### config.mk
export PLATFORM = ihp-sg13g2
export DESIGN_NAME = alu_ctrl_flat
export DESIGN_NICKNAME = d
export VERILOG_FILES = /design/src/rtl/alu_ctrl_if.sv /design/src/rtl/alu_ctrl.sv /design/src/flat_wrapper.sv
export SDC_FILE = /design/constraint.sdc
export NUM_CORES = 1
export LEC_CHECK = 0
export ABC_CLOCK_PERIOD_IN_PS = 11680
export CORE_MARGIN = 20
export CORE_UTILIZATION = 60
export CTS_CLUSTER_DIAMETER = 150
export DETAILED_ROUTE_END_ITERATION = 8
export DONT_BUFFER_PORTS = 1
export HOLD_SLACK_MARGIN = 0.02
export PLACE_DENSITY = 0.79
export SLEW_MARGIN = 20
export SYNTH_ARGS = -nofsm -noshare
export SYNTH_HDL_FRONTEND = slang
export SYNTH_SLANG_ARGS = --single-unit
### constraint.sdc
create_clock -name clk -period 11.68 [get_ports clk]
set_clock_uncertainty 0.1 [all_clocks]
set_input_delay 3.504 -clock clk [delete_from_list [all_inputs] [get_ports clk]]
set_output_delay 3.504 -clock clk [all_outputs]
set_load 0.02 [all_outputs]
### src/rtl/alu_ctrl_if.sv
`default_nettype none
// ============================================================================
//  Module   : alu_ctrl_if
//  Brief    : Decoder handshake, external ALU, status and debug bundle for alu_ctrl.
//  Revision : 1.0
// ============================================================================
interface alu_ctrl_if;
    logic        in_valid;
    logic        in_ready;
    logic [3:0]  in_op;
    logic [3:0]  in_rdest;
    logic [3:0]  in_rsrc;
    logic [15:0] in_imm;
    logic        in_imm_sel;
    logic [15:0] alu_a;
    logic [15:0] alu_b;
    logic [3:0]  alu_op;
    logic        alu_cin;
    logic [15:0] alu_c;
    logic [4:0]  alu_flags;
    logic        done;
    logic        illegal;
    logic [15:0] result;
    logic [4:0]  psr;
    logic [3:0]  dbg_addr;
    logic [15:0] dbg_data;

    // Environment side: instruction source, external ALU and debug reader.
    modport master (
        output in_valid, in_op, in_rdest, in_rsrc, in_imm, in_imm_sel,
        input  in_ready,
        input  alu_a, alu_b, alu_op, alu_cin,
        output alu_c, alu_flags,
        input  done, illegal, result, psr,
        output dbg_addr,
        input  dbg_data
    );

    // Controller side.
    modport slave (
        input  in_valid, in_op, in_rdest, in_rsrc, in_imm, in_imm_sel,
        output in_ready,
        output alu_a, alu_b, alu_op, alu_cin,
        input  alu_c, alu_flags,
        output done, illegal, result, psr,
        input  dbg_addr,
        output dbg_data
    );
endinterface
`default_nettype wire

### src/rtl/alu_ctrl.sv
`default_nettype none
// ============================================================================
//  Module   : alu_ctrl
//  Brief    : 4-state sequencer driving an external 16-bit ALU, 16x16 regfile, 5-bit PSR.
//             Define ALU_CTRL_B2B_EN to accept a new instruction during WB.
//  Revision : 1.0
// ============================================================================
module alu_ctrl (
    input  logic       clk,
    input  logic       reset,
    alu_ctrl_if.slave  bus
);
    localparam logic [3:0] C_OP_AND  = 4'b0001;
    localparam logic [3:0] C_OP_OR   = 4'b0010;
    localparam logic [3:0] C_OP_XOR  = 4'b0011;
    localparam logic [3:0] C_OP_ADD  = 4'b0101;
    localparam logic [3:0] C_OP_ADDU = 4'b0110;
    localparam logic [3:0] C_OP_ADDC = 4'b0111;
    localparam logic [3:0] C_OP_SUB  = 4'b1001;
    localparam logic [3:0] C_OP_SUBC = 4'b1010;
    localparam logic [3:0] C_OP_CMP  = 4'b1011;
    localparam logic [3:0] C_OP_MOV  = 4'b1101;

    typedef enum logic [1:0] {
        S_IDLE = 2'd0,
        S_READ = 2'd1,
        S_EXEC = 2'd2,
        S_WB   = 2'd3
    } state_t;

    state_t      r_state;
    state_t      w_state_nxt;
    logic        w_in_ready;
    logic        w_accept;
    logic        w_legal;
    logic        w_psr_en;
    logic        w_wr_en;
    logic        w_exec;

    logic [3:0]  r_op;
    logic [3:0]  r_rdest;
    logic [3:0]  r_rsrc;
    logic [15:0] r_imm;
    logic        r_imm_sel;
    logic [15:0] r_a;
    logic [15:0] r_b;
    logic [15:0] r_res;
    logic [4:0]  r_flg;
    logic [4:0]  r_psr;
    logic [15:0] r_result;
    logic [15:0] r_rf [16];

    always_comb begin
        w_state_nxt = r_state;
        w_in_ready  = 1'b0;
        case (r_state)
            S_IDLE: begin
                w_in_ready = 1'b1;
                if (bus.in_valid) begin
                    w_state_nxt = S_READ;
                end
            end
            S_READ:  w_state_nxt = S_EXEC;
            S_EXEC:  w_state_nxt = S_WB;
            S_WB: begin
`ifdef ALU_CTRL_B2B_EN
                w_in_ready  = 1'b1;
                w_state_nxt = bus.in_valid ? S_READ : S_IDLE;
`else
                w_state_nxt = S_IDLE;
`endif
            end
            default: w_state_nxt = S_IDLE;
        endcase
    end

    assign w_accept = bus.in_valid && w_in_ready;
    assign w_exec   = (r_state == S_EXEC);

    always_comb begin
        w_legal  = 1'b0;
        w_psr_en = 1'b0;
        case (r_op)
            C_OP_AND, C_OP_OR, C_OP_XOR, C_OP_ADDU, C_OP_MOV: w_legal = 1'b1;
            C_OP_ADD, C_OP_ADDC, C_OP_SUB, C_OP_SUBC, C_OP_CMP: begin
                w_legal  = 1'b1;
                w_psr_en = 1'b1;
            end
            default: begin
                w_legal  = 1'b0;
                w_psr_en = 1'b0;
            end
        endcase
    end

    // CMP only updates flags; its difference is discarded.
    assign w_wr_en = w_legal && (r_op != C_OP_CMP);

    always_ff @(posedge clk or posedge reset) begin
        if (reset) begin
            r_state   <= S_IDLE;
            r_op      <= '0;
            r_rdest   <= '0;
            r_rsrc    <= '0;
            r_imm     <= '0;
            r_imm_sel <= 1'b0;
            r_a       <= '0;
            r_b       <= '0;
            r_res     <= '0;
            r_flg     <= '0;
            r_psr     <= '0;
            r_result  <= '0;
            for (int i = 0; i < 16; i++) begin
                r_rf[i] <= '0;
            end
        end else begin
            r_state <= w_state_nxt;
            if (w_accept) begin
                r_op      <= bus.in_op;
                r_rdest   <= bus.in_rdest;
                r_rsrc    <= bus.in_rsrc;
                r_imm     <= bus.in_imm;
                r_imm_sel <= bus.in_imm_sel;
            end
            if (r_state == S_READ) begin
                r_a <= r_rf[r_rdest];
                r_b <= r_imm_sel ? r_imm : r_rf[r_rsrc];
            end
            if (w_exec) begin
                r_res <= (r_op == C_OP_MOV) ? r_b : bus.alu_c;
                r_flg <= bus.alu_flags;
            end
            if (r_state == S_WB) begin
                if (w_wr_en) begin
                    r_rf[r_rdest] <= r_res;
                    r_result      <= r_res;
                end
                if (w_psr_en) begin
                    r_psr <= r_flg;
                end
            end
        end
    end

    // The ALU is only presented with operands while executing.
    assign bus.alu_a    = w_exec ? r_a      : 16'h0000;
    assign bus.alu_b    = w_exec ? r_b      : 16'h0000;
    assign bus.alu_op   = w_exec ? r_op     : 4'b0000;
    assign bus.alu_cin  = w_exec ? r_psr[3] : 1'b0;

    assign bus.in_ready = w_in_ready;
    assign bus.done     = (r_state == S_WB);
    assign bus.illegal  = (r_state == S_WB) && !w_legal;
    assign bus.result   = r_result;
    assign bus.psr      = r_psr;
    assign bus.dbg_data = r_rf[bus.dbg_addr];
endmodule
`default_nettype wire
### src/flat_wrapper.sv
// flat-port wrapper written by rule: the top's interface ports become plain ports
module alu_ctrl_flat 
  (clk, reset, bus_in_valid, bus_in_op, bus_in_rdest, bus_in_rsrc, bus_in_imm, bus_in_imm_sel, bus_in_ready, bus_alu_a, bus_alu_b, bus_alu_op, bus_alu_cin, bus_alu_c, bus_alu_flags, bus_done, bus_illegal, bus_result, bus_psr, bus_dbg_addr, bus_dbg_data);
  alu_ctrl_if bus_i ();
  input  logic clk;
  input  logic reset;
  input wire logic [$bits(bus_i.in_valid)-1:0] bus_in_valid;
  input wire logic [$bits(bus_i.in_op)-1:0] bus_in_op;
  input wire logic [$bits(bus_i.in_rdest)-1:0] bus_in_rdest;
  input wire logic [$bits(bus_i.in_rsrc)-1:0] bus_in_rsrc;
  input wire logic [$bits(bus_i.in_imm)-1:0] bus_in_imm;
  input wire logic [$bits(bus_i.in_imm_sel)-1:0] bus_in_imm_sel;
  output wire logic [$bits(bus_i.in_ready)-1:0] bus_in_ready;
  output wire logic [$bits(bus_i.alu_a)-1:0] bus_alu_a;
  output wire logic [$bits(bus_i.alu_b)-1:0] bus_alu_b;
  output wire logic [$bits(bus_i.alu_op)-1:0] bus_alu_op;
  output wire logic [$bits(bus_i.alu_cin)-1:0] bus_alu_cin;
  input wire logic [$bits(bus_i.alu_c)-1:0] bus_alu_c;
  input wire logic [$bits(bus_i.alu_flags)-1:0] bus_alu_flags;
  output wire logic [$bits(bus_i.done)-1:0] bus_done;
  output wire logic [$bits(bus_i.illegal)-1:0] bus_illegal;
  output wire logic [$bits(bus_i.result)-1:0] bus_result;
  output wire logic [$bits(bus_i.psr)-1:0] bus_psr;
  input wire logic [$bits(bus_i.dbg_addr)-1:0] bus_dbg_addr;
  output wire logic [$bits(bus_i.dbg_data)-1:0] bus_dbg_data;
  assign bus_i.in_valid = bus_in_valid;
  assign bus_i.in_op = bus_in_op;
  assign bus_i.in_rdest = bus_in_rdest;
  assign bus_i.in_rsrc = bus_in_rsrc;
  assign bus_i.in_imm = bus_in_imm;
  assign bus_i.in_imm_sel = bus_in_imm_sel;
  assign bus_in_ready = bus_i.in_ready;
  assign bus_alu_a = bus_i.alu_a;
  assign bus_alu_b = bus_i.alu_b;
  assign bus_alu_op = bus_i.alu_op;
  assign bus_alu_cin = bus_i.alu_cin;
  assign bus_i.alu_c = bus_alu_c;
  assign bus_i.alu_flags = bus_alu_flags;
  assign bus_done = bus_i.done;
  assign bus_illegal = bus_i.illegal;
  assign bus_result = bus_i.result;
  assign bus_psr = bus_i.psr;
  assign bus_i.dbg_addr = bus_dbg_addr;
  assign bus_dbg_data = bus_i.dbg_data;
  alu_ctrl u_core (.clk(clk), .reset(reset), .bus(bus_i));
endmodule
-- Yosys cells after proc, flatten, opt, wreduce, memory -nomap -nowiden
Cells that the tools add are included.
W data, S select, Z words.
- register bits after elaboration: 361
- word-level logic and storage cells: 83
- mux-type cells: 23
- $lt $le $gt $ge: 4
- reductions and logical operators: 10
- bitwise logic cells: 3
- equal/unequal tests: 15
- operator list (kind ; count):
    $bwmux W256 ; 1
    $bmux W16 S4 ; 3
    $mux W16 ; 11
    $demux W16 S4 ; 1
    $eq A4 B4 Y1 const B ; 4
    $ge A5 B5 Y1 const B ; 3
    $not A4 Y5 ; 3
    $eq A4 B3 Y1 const B ; 3
    $reduce_or A10 Y1 ; 1
    $eq A4 B2 Y1 const B ; 2
    $pmux W2 S4 ; 1
    $lt A5 B1 Y1 const B ; 1
    $reduce_or A5 Y1 ; 1
    $eq A2 B2 Y1 const B ; 2
    $eq A4 B1 Y1 const B ; 1
    $logic_and A1 B1 Y1 ; 4
    $mux W1 ; 4
    $mux W4 ; 1
    $ne A4 B4 Y1 const B ; 1
    $reduce_and A2 Y1 ; 2
    $eq A2 B1 Y1 const B ; 1
    $logic_not A2 Y1 ; 1
    $mux W2 ; 1
    $ne A2 B2 Y1 const B ; 1
    $logic_not A1 Y1 ; 1

-- Depth between registers and ports, before layout
Gate-level depths: netlist of run 1.
- word-level depth: 6
- mapped depth: 10
- gate-level depth less buffers: 5

-- Worst setup path before layout of run 1
No wires, ideal clock.
- path type: input port to output port
- start: input bus_dbg_addr[0]
- end: output bus_dbg_data[0]
- data required time: 8.076 ns
- arrival time: 4.463 ns
- path slack: 3.613 ns
- stages: 5
- path buffers: 3
- path through: buf_1 > buf_2 > buf_2 > mux4_1 > mux4_1
- cells in the longest elaborated chain, start to end: 4
- ends and longest elaborated chain (item ; line ; text):
    from (decl) ; flat_wrapper.sv:24 ; input wire logic [$bits(bus_i.dbg_addr)-1:0] bus_dbg_addr;
    $not A4 Y5 (implied by the code) ; alu_ctrl.sv:156 ; assign bus.dbg_data = r_rf[bus.dbg_addr];
    $bmux W16 S4 ; alu_ctrl.sv:156 ;
    $mux W16 (implied by the code) (2 in series) ; alu_ctrl.sv:156 ;
    to (decl) ; flat_wrapper.sv:25 ; output wire logic [$bits(bus_i.dbg_data)-1:0] bus_dbg_data;
No other way between the ends. The select of a mux whose other input is x is not followed.

-- Final worst setup path of run 1
- start: input bus_dbg_addr[0]
- end: output bus_dbg_data[14]
The elaborated chain is that of the path after synthesis.

==> impl_metrics.json, run 1 <==
{
  "unrepaired_setup_endpoints_after_global_routing": "no",
  "flops_latches_synth": 361,
  "cts_made_buffers": 55,
  "postSynth.topFlopCell": "sg13g2_dfrbpq_1",
  "synth_cell_type_count": 33,
  "layout_min_cycle_time_ns": 7.727,
  "finalSetupViolCount": 0,
  "worst-endpoint-arrival_ns": 4.12,
  "cts_root_buffer": "sg13g2_buf_8",
  "worst_pin_slew_ns": 1.085,
  "least_setup_slack_across_all_paths_after_layout_ns": 3.953,
  "die_y_um": 290.4,
  "globalplace.congestion": 0.5339,
  "htree_levels": 3,
  "clkSinkCount": 361,
  "routed_via_density": 8.518,
  "port-buffer-count": 0,
  "fp-row-count": 65,
  "max_stage_delay_ns": 0.33,
  "tritoncts_clock_tree": "done",
  "clock.fmax_mhz": 129.4,
  "postSynthAreaPerCell_um2": 25.39,
  "power.static_leakage_nw": 1702,
  "r2r-end": "u_core.r_rf[203]",
  "ctsLongestPathBuffers": 3,
  "critPathLaunch": "bus_dbg_addr[0]",
  "grt_pass1_wl_um": 116700,
  "number_of_cells_on_the_worst_reg_to_reg_path": 8,
  "worst_slew_margin_rel": 0.5674,
  "utilization": 0.6361,
  "filler_cell_count": 2620,
  "crit_path_frequent_cell": "sg13g2_mux4_1",
  "worst_setup_path_endpoint": "bus_dbg_data[14]",
  "vias_in_the_first_global_route": 13750,
  "postSynthCellCount": 1482,
  "critical-path-slowest-cell": "sg13g2_mux4_1",
  "grt_start_max_net_pins": 65,
  "globalRoute.totalOverflow": 0,
  "post_cts.resized_instances": 0,
  "worst_setup_path_end_kind": "output pin",
  "globalRouteTotalUtil": 0.1224,
  "max_cap_viol_count": 0,
  "cp.required_ns": 8.08,
  "synthDominantCellAreaShare": 0.4700,
  "mappedNetlistArea_um2": 37630,
  "report.power.total_mw": 5.522,
  "worst-path-stages": 2,
  "r2r_setup_slack_ns": 9.24,
  "ir_drop_uv": 1391,
  "path_class": "input pin to output pin",
  "clkSlewWorstSetupHoldPaths_ns": 0.03,
  "cp_num_buf_inv": 0,
  "critical_path.max_fanout": 64,
  "post_cts.repair.setup_buffers": 0,
  "cts_hold_buffers": 0,
  "antenna_found_initial": 0,
  "dp_slack_ns": 3.642,
  "placed_cells_incl_taps": 1528,
  "avgRoutedWirePerCell_um": 50.93,
  "crit_chain": "mux4_1 > mux4_1",
  "crit_path_start_kind": "input pin",
  "place.detailed.hpwl_um": 59870,
  "critical-path-top-delay-family": "multiplexers",
  "pins_over_their_fanout_limit": 0,
  "power_per_cell_area_nw_per_um2": 141.3,
  "layout-drive-gt1-share": 0.05041,
  "initial_utilization": 0.6124,
  "clkLatencyLatePin_ns": 0.34,
  "die_area_um2": 84350,
  "synth_fp_nets": 1539,
  "layout.cell_area.non_filler_um2": 39080,
  "final_instance_count_excl_fillers": 1587,
  "drcViolationCount": 0,
  "vias": 13520,
  "hold_class": "register to register",
  "finalHoldWorstSlack_ns": 0.2184,
  "critical_path.reg2reg.startpoint": "u_core.r_op[2]",
  "final.setup.tns_ns": 0,
  "placeableCoreArea_um2": 61440,
  "detail_route.first_pass.iterations": 5,
  "outcome": "finished, final reports clean",
  "tapCellCount": 0,
  "chipWidth_um": 290.4,
  "synth_warnings": 1,
  "postRouteWirelength_um": 80830,
  "hold_viol_final": 0,
  "dp_area_um2": 36640,
  "postRouteAntennaNets": 0,
  "sequential_area_share_after_synthesis": 0.4700,
  "post-synth-top-area-cell": "sg13g2_dfrbpq_1",
  "io_pins": 134,
  "ys_top_cells_by_area": "sg13g2_dfrbpq_1 (47%), sg13g2_mux2_1 (18%), sg13g2_mux4_1 (18%)",
  "detailedRoute.firstIterationViolations": 1089,
  "antenna_cells_inserted": 0,
  "final_net_count": 1642,
  "slew_violations": 0,
  "syn2layout_area_growth_pct": 3.857,
  "layout_worst_path_cycle_share": 0.6615
}
## kinds of logic after synthesis
| family | Yosys count | share of synthesized area |
|---|---|---|
| multiplexers | 554 | 0.3599 |
| flip-flops | 361 | 0.4700 |
| AND/OR/NAND/NOR | 234 | 0.05950 |
| buffers and inverters | 185 | 0.07098 |
| AO/OA/AOI/OAI | 148 | 0.03960 |
## synth_stat cells, types with 2 or more instances
library cell	count
sg13g2_nor3_1	19
sg13g2_buf_8	23
sg13g2_dfrbpq_1	361
sg13g2_buf_16	19
sg13g2_or2_1	2
sg13g2_o21ai_1	66
sg13g2_a22oi_1	31
sg13g2_mux2_1	379
sg13g2_nor3_2	12
sg13g2_nand3b_1	2
sg13g2_nand2b_1	55
sg13g2_nor4_2	4
sg13g2_nor2_1	5
sg13g2_buf_2	51
sg13g2_nand3_1	16
sg13g2_a221oi_1	17
sg13g2_and2_1	39
sg13g2_buf_1	70
sg13g2_nand2_1	38
sg13g2_nand4_1	15
sg13g2_inv_1	3
sg13g2_mux4_1	175
sg13g2_buf_4	18
sg13g2_nor2b_1	20
sg13g2_a21oi_1	34
## state kept, by name, summed over array words and instances (netlist names)
signal	flops
u_core.bus.psr	5
u_core.bus.result	16
u_core.r_a	16
u_core.r_b	16
u_core.r_flg	5
u_core.r_imm	16
u_core.r_imm_sel	1
u_core.r_op	4
u_core.r_rdest	4
u_core.r_res	16
u_core.r_rf	256
u_core.r_rsrc	4
u_core.r_state	2
## how the worst min path moves through the flow
stage	slack (ns)	to	depth (start not counted)	start
floorplan	0.20	u_core.r_imm[13]	1	u_core.r_imm[13]
global placement	0.21	u_core.bus.psr[1]	1	u_core.r_flg[1]
detailed placement	0.21	u_core.bus.psr[1]	1	u_core.r_flg[1]
CTS	0.22	u_core.bus.psr[1]	1	u_core.r_flg[1]
global route	0.23	u_core.bus.psr[1]	1	u_core.r_flg[1]
finish	0.22	u_core.bus.psr[1]	1	u_core.r_flg[1]
## power by group
part,internal [mW],switching [mW],total [mW]
registers,2.37,0.379,2.75
clock network,0.663,0.363,1.03
logic,0.991,0.755,1.75
## area by class of cell
| type | count | area [µm²] | area share |
|---|---|---|---|
| clock buffer | 58 | 2435 | 0.06230 |
| clock inverter | 1 | 5.443 | 0.0001393 |
| timing repair buffer | 227 | 1647 | 0.04215 |
| sequential | 361 | 17690 | 0.4525 |
| inverter | 4 | 34.47 | 0.0008821 |
| multi-input combinational | 936 | 17270 | 0.4420 |
## per-layer routing
layer | track usage | routed length (µm) | part of all wire
Metal4 | 0.005131 | 3834 | 0.047
Metal5 | 0.0003646 | 128 | 0.0016
Metal3 | 0.2081 | 38930 | 0.48
Metal2 | 0.2836 | 37940 | 0.47
## placed cells by master (no fill, tap or decap), drive strengths merged
| master | Yosys | final |
|---|---|---|
| a22oi | 31 | 31 |
| nand3b | 2 | 2 |
| mux4 | 175 | 175 |
| nand2 | 39 | 39 |
| nor3 | 31 | 31 |
| and3 | 2 | 2 |
| mux2 | 379 | 379 |
| and2 | 39 | 39 |
| a21oi | 34 | 34 |
| nand2b | 56 | 56 |
| nor2b | 21 | 21 |
| dfrbpq | 361 | 361 |
| nor2 | 6 | 6 |
| or2 | 2 | 2 |
| inv | 4 | 5 |
| a221oi | 17 | 17 |
| o21ai | 66 | 66 |
| nand4 | 15 | 15 |
| buf | 181 | 285 |
| nor4 | 5 | 5 |
| nand3 | 16 | 16 |
No activity file was read; power rests on OpenSTA's default activity.
==> run 2: changes to the inputs <==
Settings changed: ABC_CLOCK_PERIOD_IN_PS 11680 to 7400.
Clock period 11.68 ns to 7.4 ns, I/O delays scaled along.
==> run 2 against run 1 <==
Compared with the run above:
- clock power grew 57%
- non-clock buffer count shrank 1
- sequential share of layout area is essentially flat
- hold slack lost 0.0035 ns
- utilization is essentially flat
- register-to-register slack lost 4.4 ns
- first-iteration DRC count grew 0.73%
- critical path type unchanged
- largest cell class unchanged
- highest routed layer unchanged
==> impl_metrics.json, run 2 (synthesis results as in run 1) <==
{
  "slew_violations": 0,
  "cts_root_buffer": "sg13g2_buf_8",
  "pins_over_their_fanout_limit": 0,
  "max_stage_delay_ns": 0.31,
  "finalSetupViolCount": 0,
  "postRouteAntennaNets": 0,
  "layout_worst_path_cycle_share": 0.6996,
  "cts_hold_buffers": 0,
  "clock.fmax_mhz": 193.2,
  "multi_input_gate_area_um2": 17270,
  "report.power.total_mw": 8.732,
  "chipWidth_um": 290.4,
  "worst-endpoint-arrival_ns": 2.86,
  "crit_path_start_kind": "input pin",
  "worst_slew_margin_rel": 0.5758,
  "layout_min_cycle_time_ns": 5.177,
  "layout-drive-gt1-share": 0.05107,
  "grt_pass1_wl_um": 116200,
  "critical-path-slowest-cell": "sg13g2_mux4_1",
  "power_per_cell_area_nw_per_um2": 223.5,
  "antenna_cells_inserted": 0,
  "metal4RoutedLength_um": 3456,
  "clkLatencyLatePin_ns": 0.34,
  "placeableCoreArea_um2": 61440,
  "detail_route.first_pass.iterations": 5,
  "globalRouteTotalUtil": 0.1214,
  "ctsLongestPathBuffers": 3,
  "cts_made_buffers": 55,
  "clkSinkCount": 361,
  "port-buffer-count": 0,
  "filler_cell_count": 2632,
  "vias_in_the_first_global_route": 13690,
  "post_cts.resized_instances": 0,
  "max_cap_viol_count": 0,
  "syn2layout_area_growth_pct": 3.843,
  "vias": 13680,
  "cp_num_buf_inv": 0,
  "clkSlewWorstSetupHoldPaths_ns": 0.02,
  "die_y_um": 290.4,
  "final_cell_mix": "sg13g2_mux2_1 (379), sg13g2_dfrbpq_1 (361), sg13g2_buf_1 (226), sg13g2_mux4_1 (175), sg13g2_o21ai_1 (66)",
  "register_area_um2": 17690,
  "io_pins": 134,
  "path_class": "input pin to output pin",
  "critical_path.max_fanout": 64,
  "crit_path_frequent_cell": "sg13g2_mux4_1",
  "crit_chain": "mux4_1 > mux4_1",
  "tapCellCount": 0,
  "final_net_count": 1641,
  "worst_setup_path_end_kind": "output pin",
  "hold_class": "register to register",
  "wl_metal2_um": 39020,
  "grt_start_max_net_pins": 65,
  "tritoncts_clock_tree": "done",
  "avgRoutedWirePerCell_um": 50.89,
  "registers.top_by_ff_count": "u_core.r_rf",
  "largest_register_ffs": 256,
  "globalRoute.totalOverflow": 0,
  "unrepaired_setup_endpoints_after_global_routing": "no",
  "hold_viol_final": 0,
  "drcViolationCount": 0,
  "antenna_found_initial": 0,
  "final.setup.tns_ns": 0,
  "postRouteWirelength_um": 80710,
  "critical-path-top-delay-family": "multiplexers",
  "die_area_um2": 84350,
  "initial_utilization": 0.6124,
  "outcome": "finished, final reports clean",
  "power.static_leakage_nw": 1701,
  "mostFrequentLayoutCell": "sg13g2_mux2_1",
  "cp.required_ns": 5.08,
  "worst_pin_slew_ns": 1.064,
  "ir_drop_uv": 2184,
  "fp-row-count": 65,
  "globalplace.congestion": 0.5318,
  "post_cts.repair.setup_buffers": 0,
  "htree_levels": 3,
  "wl_metal3_um": 38060,
  "place.detailed.hpwl_um": 60190,
  "routed_via_density": 8.623,
  "detailedRoute.firstIterationViolations": 1097
}
## run 2: per-stage QoR
stage	instances	hold slack (ns)	setup slack [ns]	util	cell area [µm²]
2_1_floorplan	1482	0.1979	1.807	-	37630
3_3_place_gp	1527	0.2058	2.100	0.5963	36640
3_5_place_dp	1527	0.2127	2.038	0.5963	36640
4_1_cts	1586	0.2166	2.110	0.6360	39080
5_1_grt	1586	0.2299	1.960	0.6360	39080
6_report	1586	0.2150	2.223	0.6360	39080
## run 2: layer usage
| metal | part of all wire | vias to the layer above | GRT usage |
|---|---|---|---|
| Metal4 | 0.043 | 21 | 0.0004064 |
| Metal3 | 0.47 | 552 | 0.2026 |
| Metal2 | 0.48 | 6821 | 0.2912 |
| Metal5 | 0.0022 | - | 0 |
| Metal1 | - | 6282 | - |
## run 2: final cells by class
type,count,share of cell area
sequential,361,0.4526
timing repair buffer,226,0.04197
clock inverter,1,0.0001393
clock buffer,58,0.06231
multi-input combinational,936,0.4421
inverter,4,0.0009286
## run 2: report_power, final
part,internal (mW),total (mW),switching [mW]
logic,1.56,2.77,1.20
clock network,1.05,1.62,0.573
registers,3.74,4.35,0.604
## run 2: path summary, 6_finish.rpt
kind	to	cells past startpoint	slack, ns	from
worst min register to register	u_core.bus.psr[2]	1	0.21	u_core.r_flg[2]
max in group asynchronous	u_core.r_rf[98]	8	3.64	reset
min in group asynchronous	u_core.r_rf[139]	1	2.04	reset
worst max register to register	u_core.r_b[10]	8	4.83	u_core.r_rsrc[2]
worst max-delay path	bus_dbg_data[14]	2	2.22	bus_dbg_addr[0]
worst min-delay path	u_core.bus.psr[2]	1	0.21	u_core.r_flg[2]
==> run 3: changes to the inputs <==
Settings changed: ABC_AREA set to 1, ABC_CLOCK_PERIOD_IN_PS 7400 to 4800, PLACE_DENSITY 0.79 to 0.78.
Clock period 7.4 ns to 4.8 ns, I/O delays scaled along.
==> run 3 against run 2 <==
Compared with the run above:
- first-iteration DRC count is 92% higher
- utilization is 1.3 points lower
- count of clock-buffer cells in the layout stayed put
- sequential cell count stayed put
- cell count is 94% higher
- critical path depth is 6 higher
- register-to-register slack worse by 2.7 ns
- global-route usage is 2.8 points higher
- area after synthesis is 10% higher
- critical path type unchanged
- largest cell class is now multi-input combinational cells
==> impl_metrics.json, run 3 <==
{
  "final.setup.tns_ns": 0,
  "final_cell_mix": "sg13g2_nand2_1 (578), sg13g2_dfrbpq_1 (361), sg13g2_buf_1 (350), sg13g2_nand3_1 (344), sg13g2_o21ai_1 (333)",
  "detailedRoute.firstIterationViolations": 2110,
  "postSynthAreaPerCell_um2": 14.18,
  "registers.top_by_ff_count": "u_core.r_rf",
  "vias_in_the_first_global_route": 20850,
  "largest_register_ffs": 256,
  "hold_viol_final": 0,
  "postSynthCellCount": 2930,
  "cts_made_buffers": 55,
  "outcome": "finished, final reports clean",
  "synth_fp_nets": 2987,
  "postSynth.topFlopCell": "sg13g2_dfrbpq_1",
  "routed_via_density": 7.270,
  "synthDominantCellAreaShare": 0.4257,
  "critPathLaunch": "bus_dbg_addr[2]",
  "tapCellCount": 0,
  "power.static_leakage_nw": 1801,
  "initial_utilization": 0.6157,
  "fp-row-count": 68,
  "layout_min_cycle_time_ns": 4.175,
  "crit_path_start_kind": "input pin",
  "cp.required_ns": 3.26,
  "worst_setup_path_end_kind": "output pin",
  "layout.cell_area.non_filler_um2": 42020,
  "clkSlewWorstSetupHoldPaths_ns": 0.02,
  "synth_xor_area_frac": 0.0003494,
  "tritoncts_clock_tree": "done",
  "grt_start_max_net_pins": 171,
  "worst_hold_startpoint": "u_core.r_imm[14]",
  "io_pins": 134,
  "worst-endpoint-arrival_ns": 2.63,
  "grt_pass1_wl_um": 159400,
  "unrepaired_setup_endpoints_after_global_routing": "no",
  "p_comb_frac": 0.325,
  "postRouteAntennaNets": 0,
  "htree_levels": 3,
  "cts_root_buffer": "sg13g2_buf_8",
  "ys_top_cells_by_count": "sg13g2_nand2_1 (578), sg13g2_dfrbpq_1 (361), sg13g2_nand3_1 (344)",
  "max_stage_delay_ns": 0.26,
  "pins_over_their_fanout_limit": 0,
  "die_area_um2": 91910,
  "cts_hold_buffers": 0,
  "port-buffer-count": 0,
  "path_class": "input pin to output pin",
  "chipWidth_um": 303.2,
  "worst_slew_margin_rel": 0.7537,
  "post_cts.resized_instances": 0,
  "synth-compound-area-share": 0.1693,
  "postRouteWirelength_um": 108600,
  "max_cap_viol_count": 0,
  "critical_path.reg2reg.startpoint": "u_core.r_rsrc[2]",
  "intPower_mw": 8.525,
  "crit_path_frequent_cell": "sg13g2_nand3_1",
  "globalRouteTotalUtil": 0.1497,
  "hold_class": "register to register",
  "placed_cells_incl_taps": 3013,
  "vias": 22330,
  "pwr-share-seq": 0.483,
  "final_net_count": 3127,
  "count_leader_synth": "sg13g2_nand2_1",
  "largest_family_of_logic_cells_by_synthesized_area": "simple AND/OR/NAND/NOR gates",
  "post_synth_and_or_nand_nor_area_fraction": 0.2556,
  "flops_latches_synth": 361,
  "critical-path-slowest-cell": "sg13g2_nand2_1",
  "synth_cell_type_count": 26,
  "crit_chain": "inv_2 > buf_1 > buf_1 > nand2_1 > nand3_1 > nand3_1 > nand3_1 > nand2_1",
  "critical-path-top-delay-family": "simple AND/OR/NAND/NOR gates",
  "finalHoldWorstSlack_ns": 0.1932,
  "place.detailed.hpwl_um": 84220,
  "placeableCoreArea_um2": 67490,
  "cp_num_buf_inv": 3,
  "swShare": 0.3486,
  "globalRoute.totalOverflow": 0,
  "sequential_area_share_after_synthesis": 0.4257,
  "die_y_um": 303.2,
  "antenna_found_initial": 0,
  "post_cts.repair.setup_buffers": 0,
  "slew_violations": 0,
  "ctsLongestPathBuffers": 3,
  "drcViolationCount": 0,
  "clkLatencyLatePin_ns": 0.35,
  "critical_path.max_fanout": 170,
  "post-synth-top-area-cell": "sg13g2_dfrbpq_1",
  "synth_mux_area_frac": 0.0004367,
  "mostFrequentLayoutCell": "sg13g2_nand2_1",
  "dp_area_um2": 39580,
  "antenna_cells_inserted": 0,
  "worst_pin_slew_ns": 0.6175,
  "clock.fmax_mhz": 239.5,
  "globalplace.congestion": 0.5778,
  "power_per_cell_area_nw_per_um2": 311.5,
  "ys_top_cells_by_area": "sg13g2_dfrbpq_1 (43%), sg13g2_nand2_1 (10%), sg13g2_nand3_1 (7.5%)",
  "clkSinkCount": 361,
  "syn2layout_area_growth_pct": 1.122,
  "report.power.total_mw": 13.09,
  "switching_power_mw": 4.563,
  "final_instance_count_excl_fillers": 3072,
  "detail_route.first_pass.iterations": 5,
  "ir_drop_uv": 6242,
  "synth_warnings": 1,
  "mappedNetlistArea_um2": 41550,
  "layout-drive-gt1-share": 0.08008,
  "avgRoutedWirePerCell_um": 35.34,
  "finalSetupViolCount": 0,
  "clockPowerShare": 0.192,
  "layout_worst_path_cycle_share": 0.8698
}
==> run 3: path summary, 6_finish.rpt <==
kind	to	slack, ns	depth (start not counted)
max	bus_dbg_data[1]	0.63	8
min	u_core.r_imm[14]	0.19	2
max reg2reg	u_core.r_b[7]	2.12	13
min reg2reg	u_core.r_imm[14]	0.19	2
max in group asynchronous	u_core.r_rf[49]	2.24	6
min in group asynchronous	u_core.r_b[8]	1.17	1
==> run 3: metal layers <==
layer,part of all wire,wire length (µm),vias to the layer above,global-route usage
Metal2,0.42,45660,10400,0.3386
Metal1,-,-,10220,-
Metal3,0.46,50210,1654,0.2497
Metal5,0.0031,337,-,0
Metal4,0.11,12340,63,0.02096
==> run 3: logic make-up (layout without fill, tap and decap cells) <==
group / count (synthesis) / in the layout
compound gates: 738 / 738
xor+xnor: 1 / 1
buf+inv: 560 / 702
flops: 361 / 361
mux: 1 / 1
simple gates: 1269 / 1269
==> run 3: area by class of cell <==
type / instances / area (µm²)
multi-input cells: 2009 / 17690
flip-flops and latches: 361 / 17690
repair buffers: 357 / 2609
fillers: 3579 / 25470
clock inverters: 1 / 5.443
inverters: 286 / 1593
clock buffers: 58 / 2435
==> run 3: power groups by stage <==
stage | logic (mW) | clock network, mW | registers (mW)
after detailed placement | 4.10 | 0 | 6.33
final | 4.25 | 2.51 | 6.32
after global placement | 3.98 | 0 | 6.30
after floorplan | 3.26 | 0 | 6.03
after global routing | 4.62 | 2.61 | 6.39
after CTS | 4.13 | 2.50 | 6.30
==> run 3: stage by stage <==
| stage | setup WS, ns | utilization |
|---|---|---|
| detailed placement | 0.4568 | 0.5865 |
| finish | 0.6251 | 0.6226 |
| global route | 0.2758 | 0.6226 |
| floorplan | 1.117 | - |
| CTS | 0.5240 | 0.6226 |
| global placement | 0.5132 | 0.5865 |
==> run 3: tightest hold or removal path, cell delays in order, from the launching register on <==
cell             delay [ns]
sg13g2_dfrbpq_1        0.16
sg13g2_inv_1           0.04
sg13g2_a21oi_1         0.05
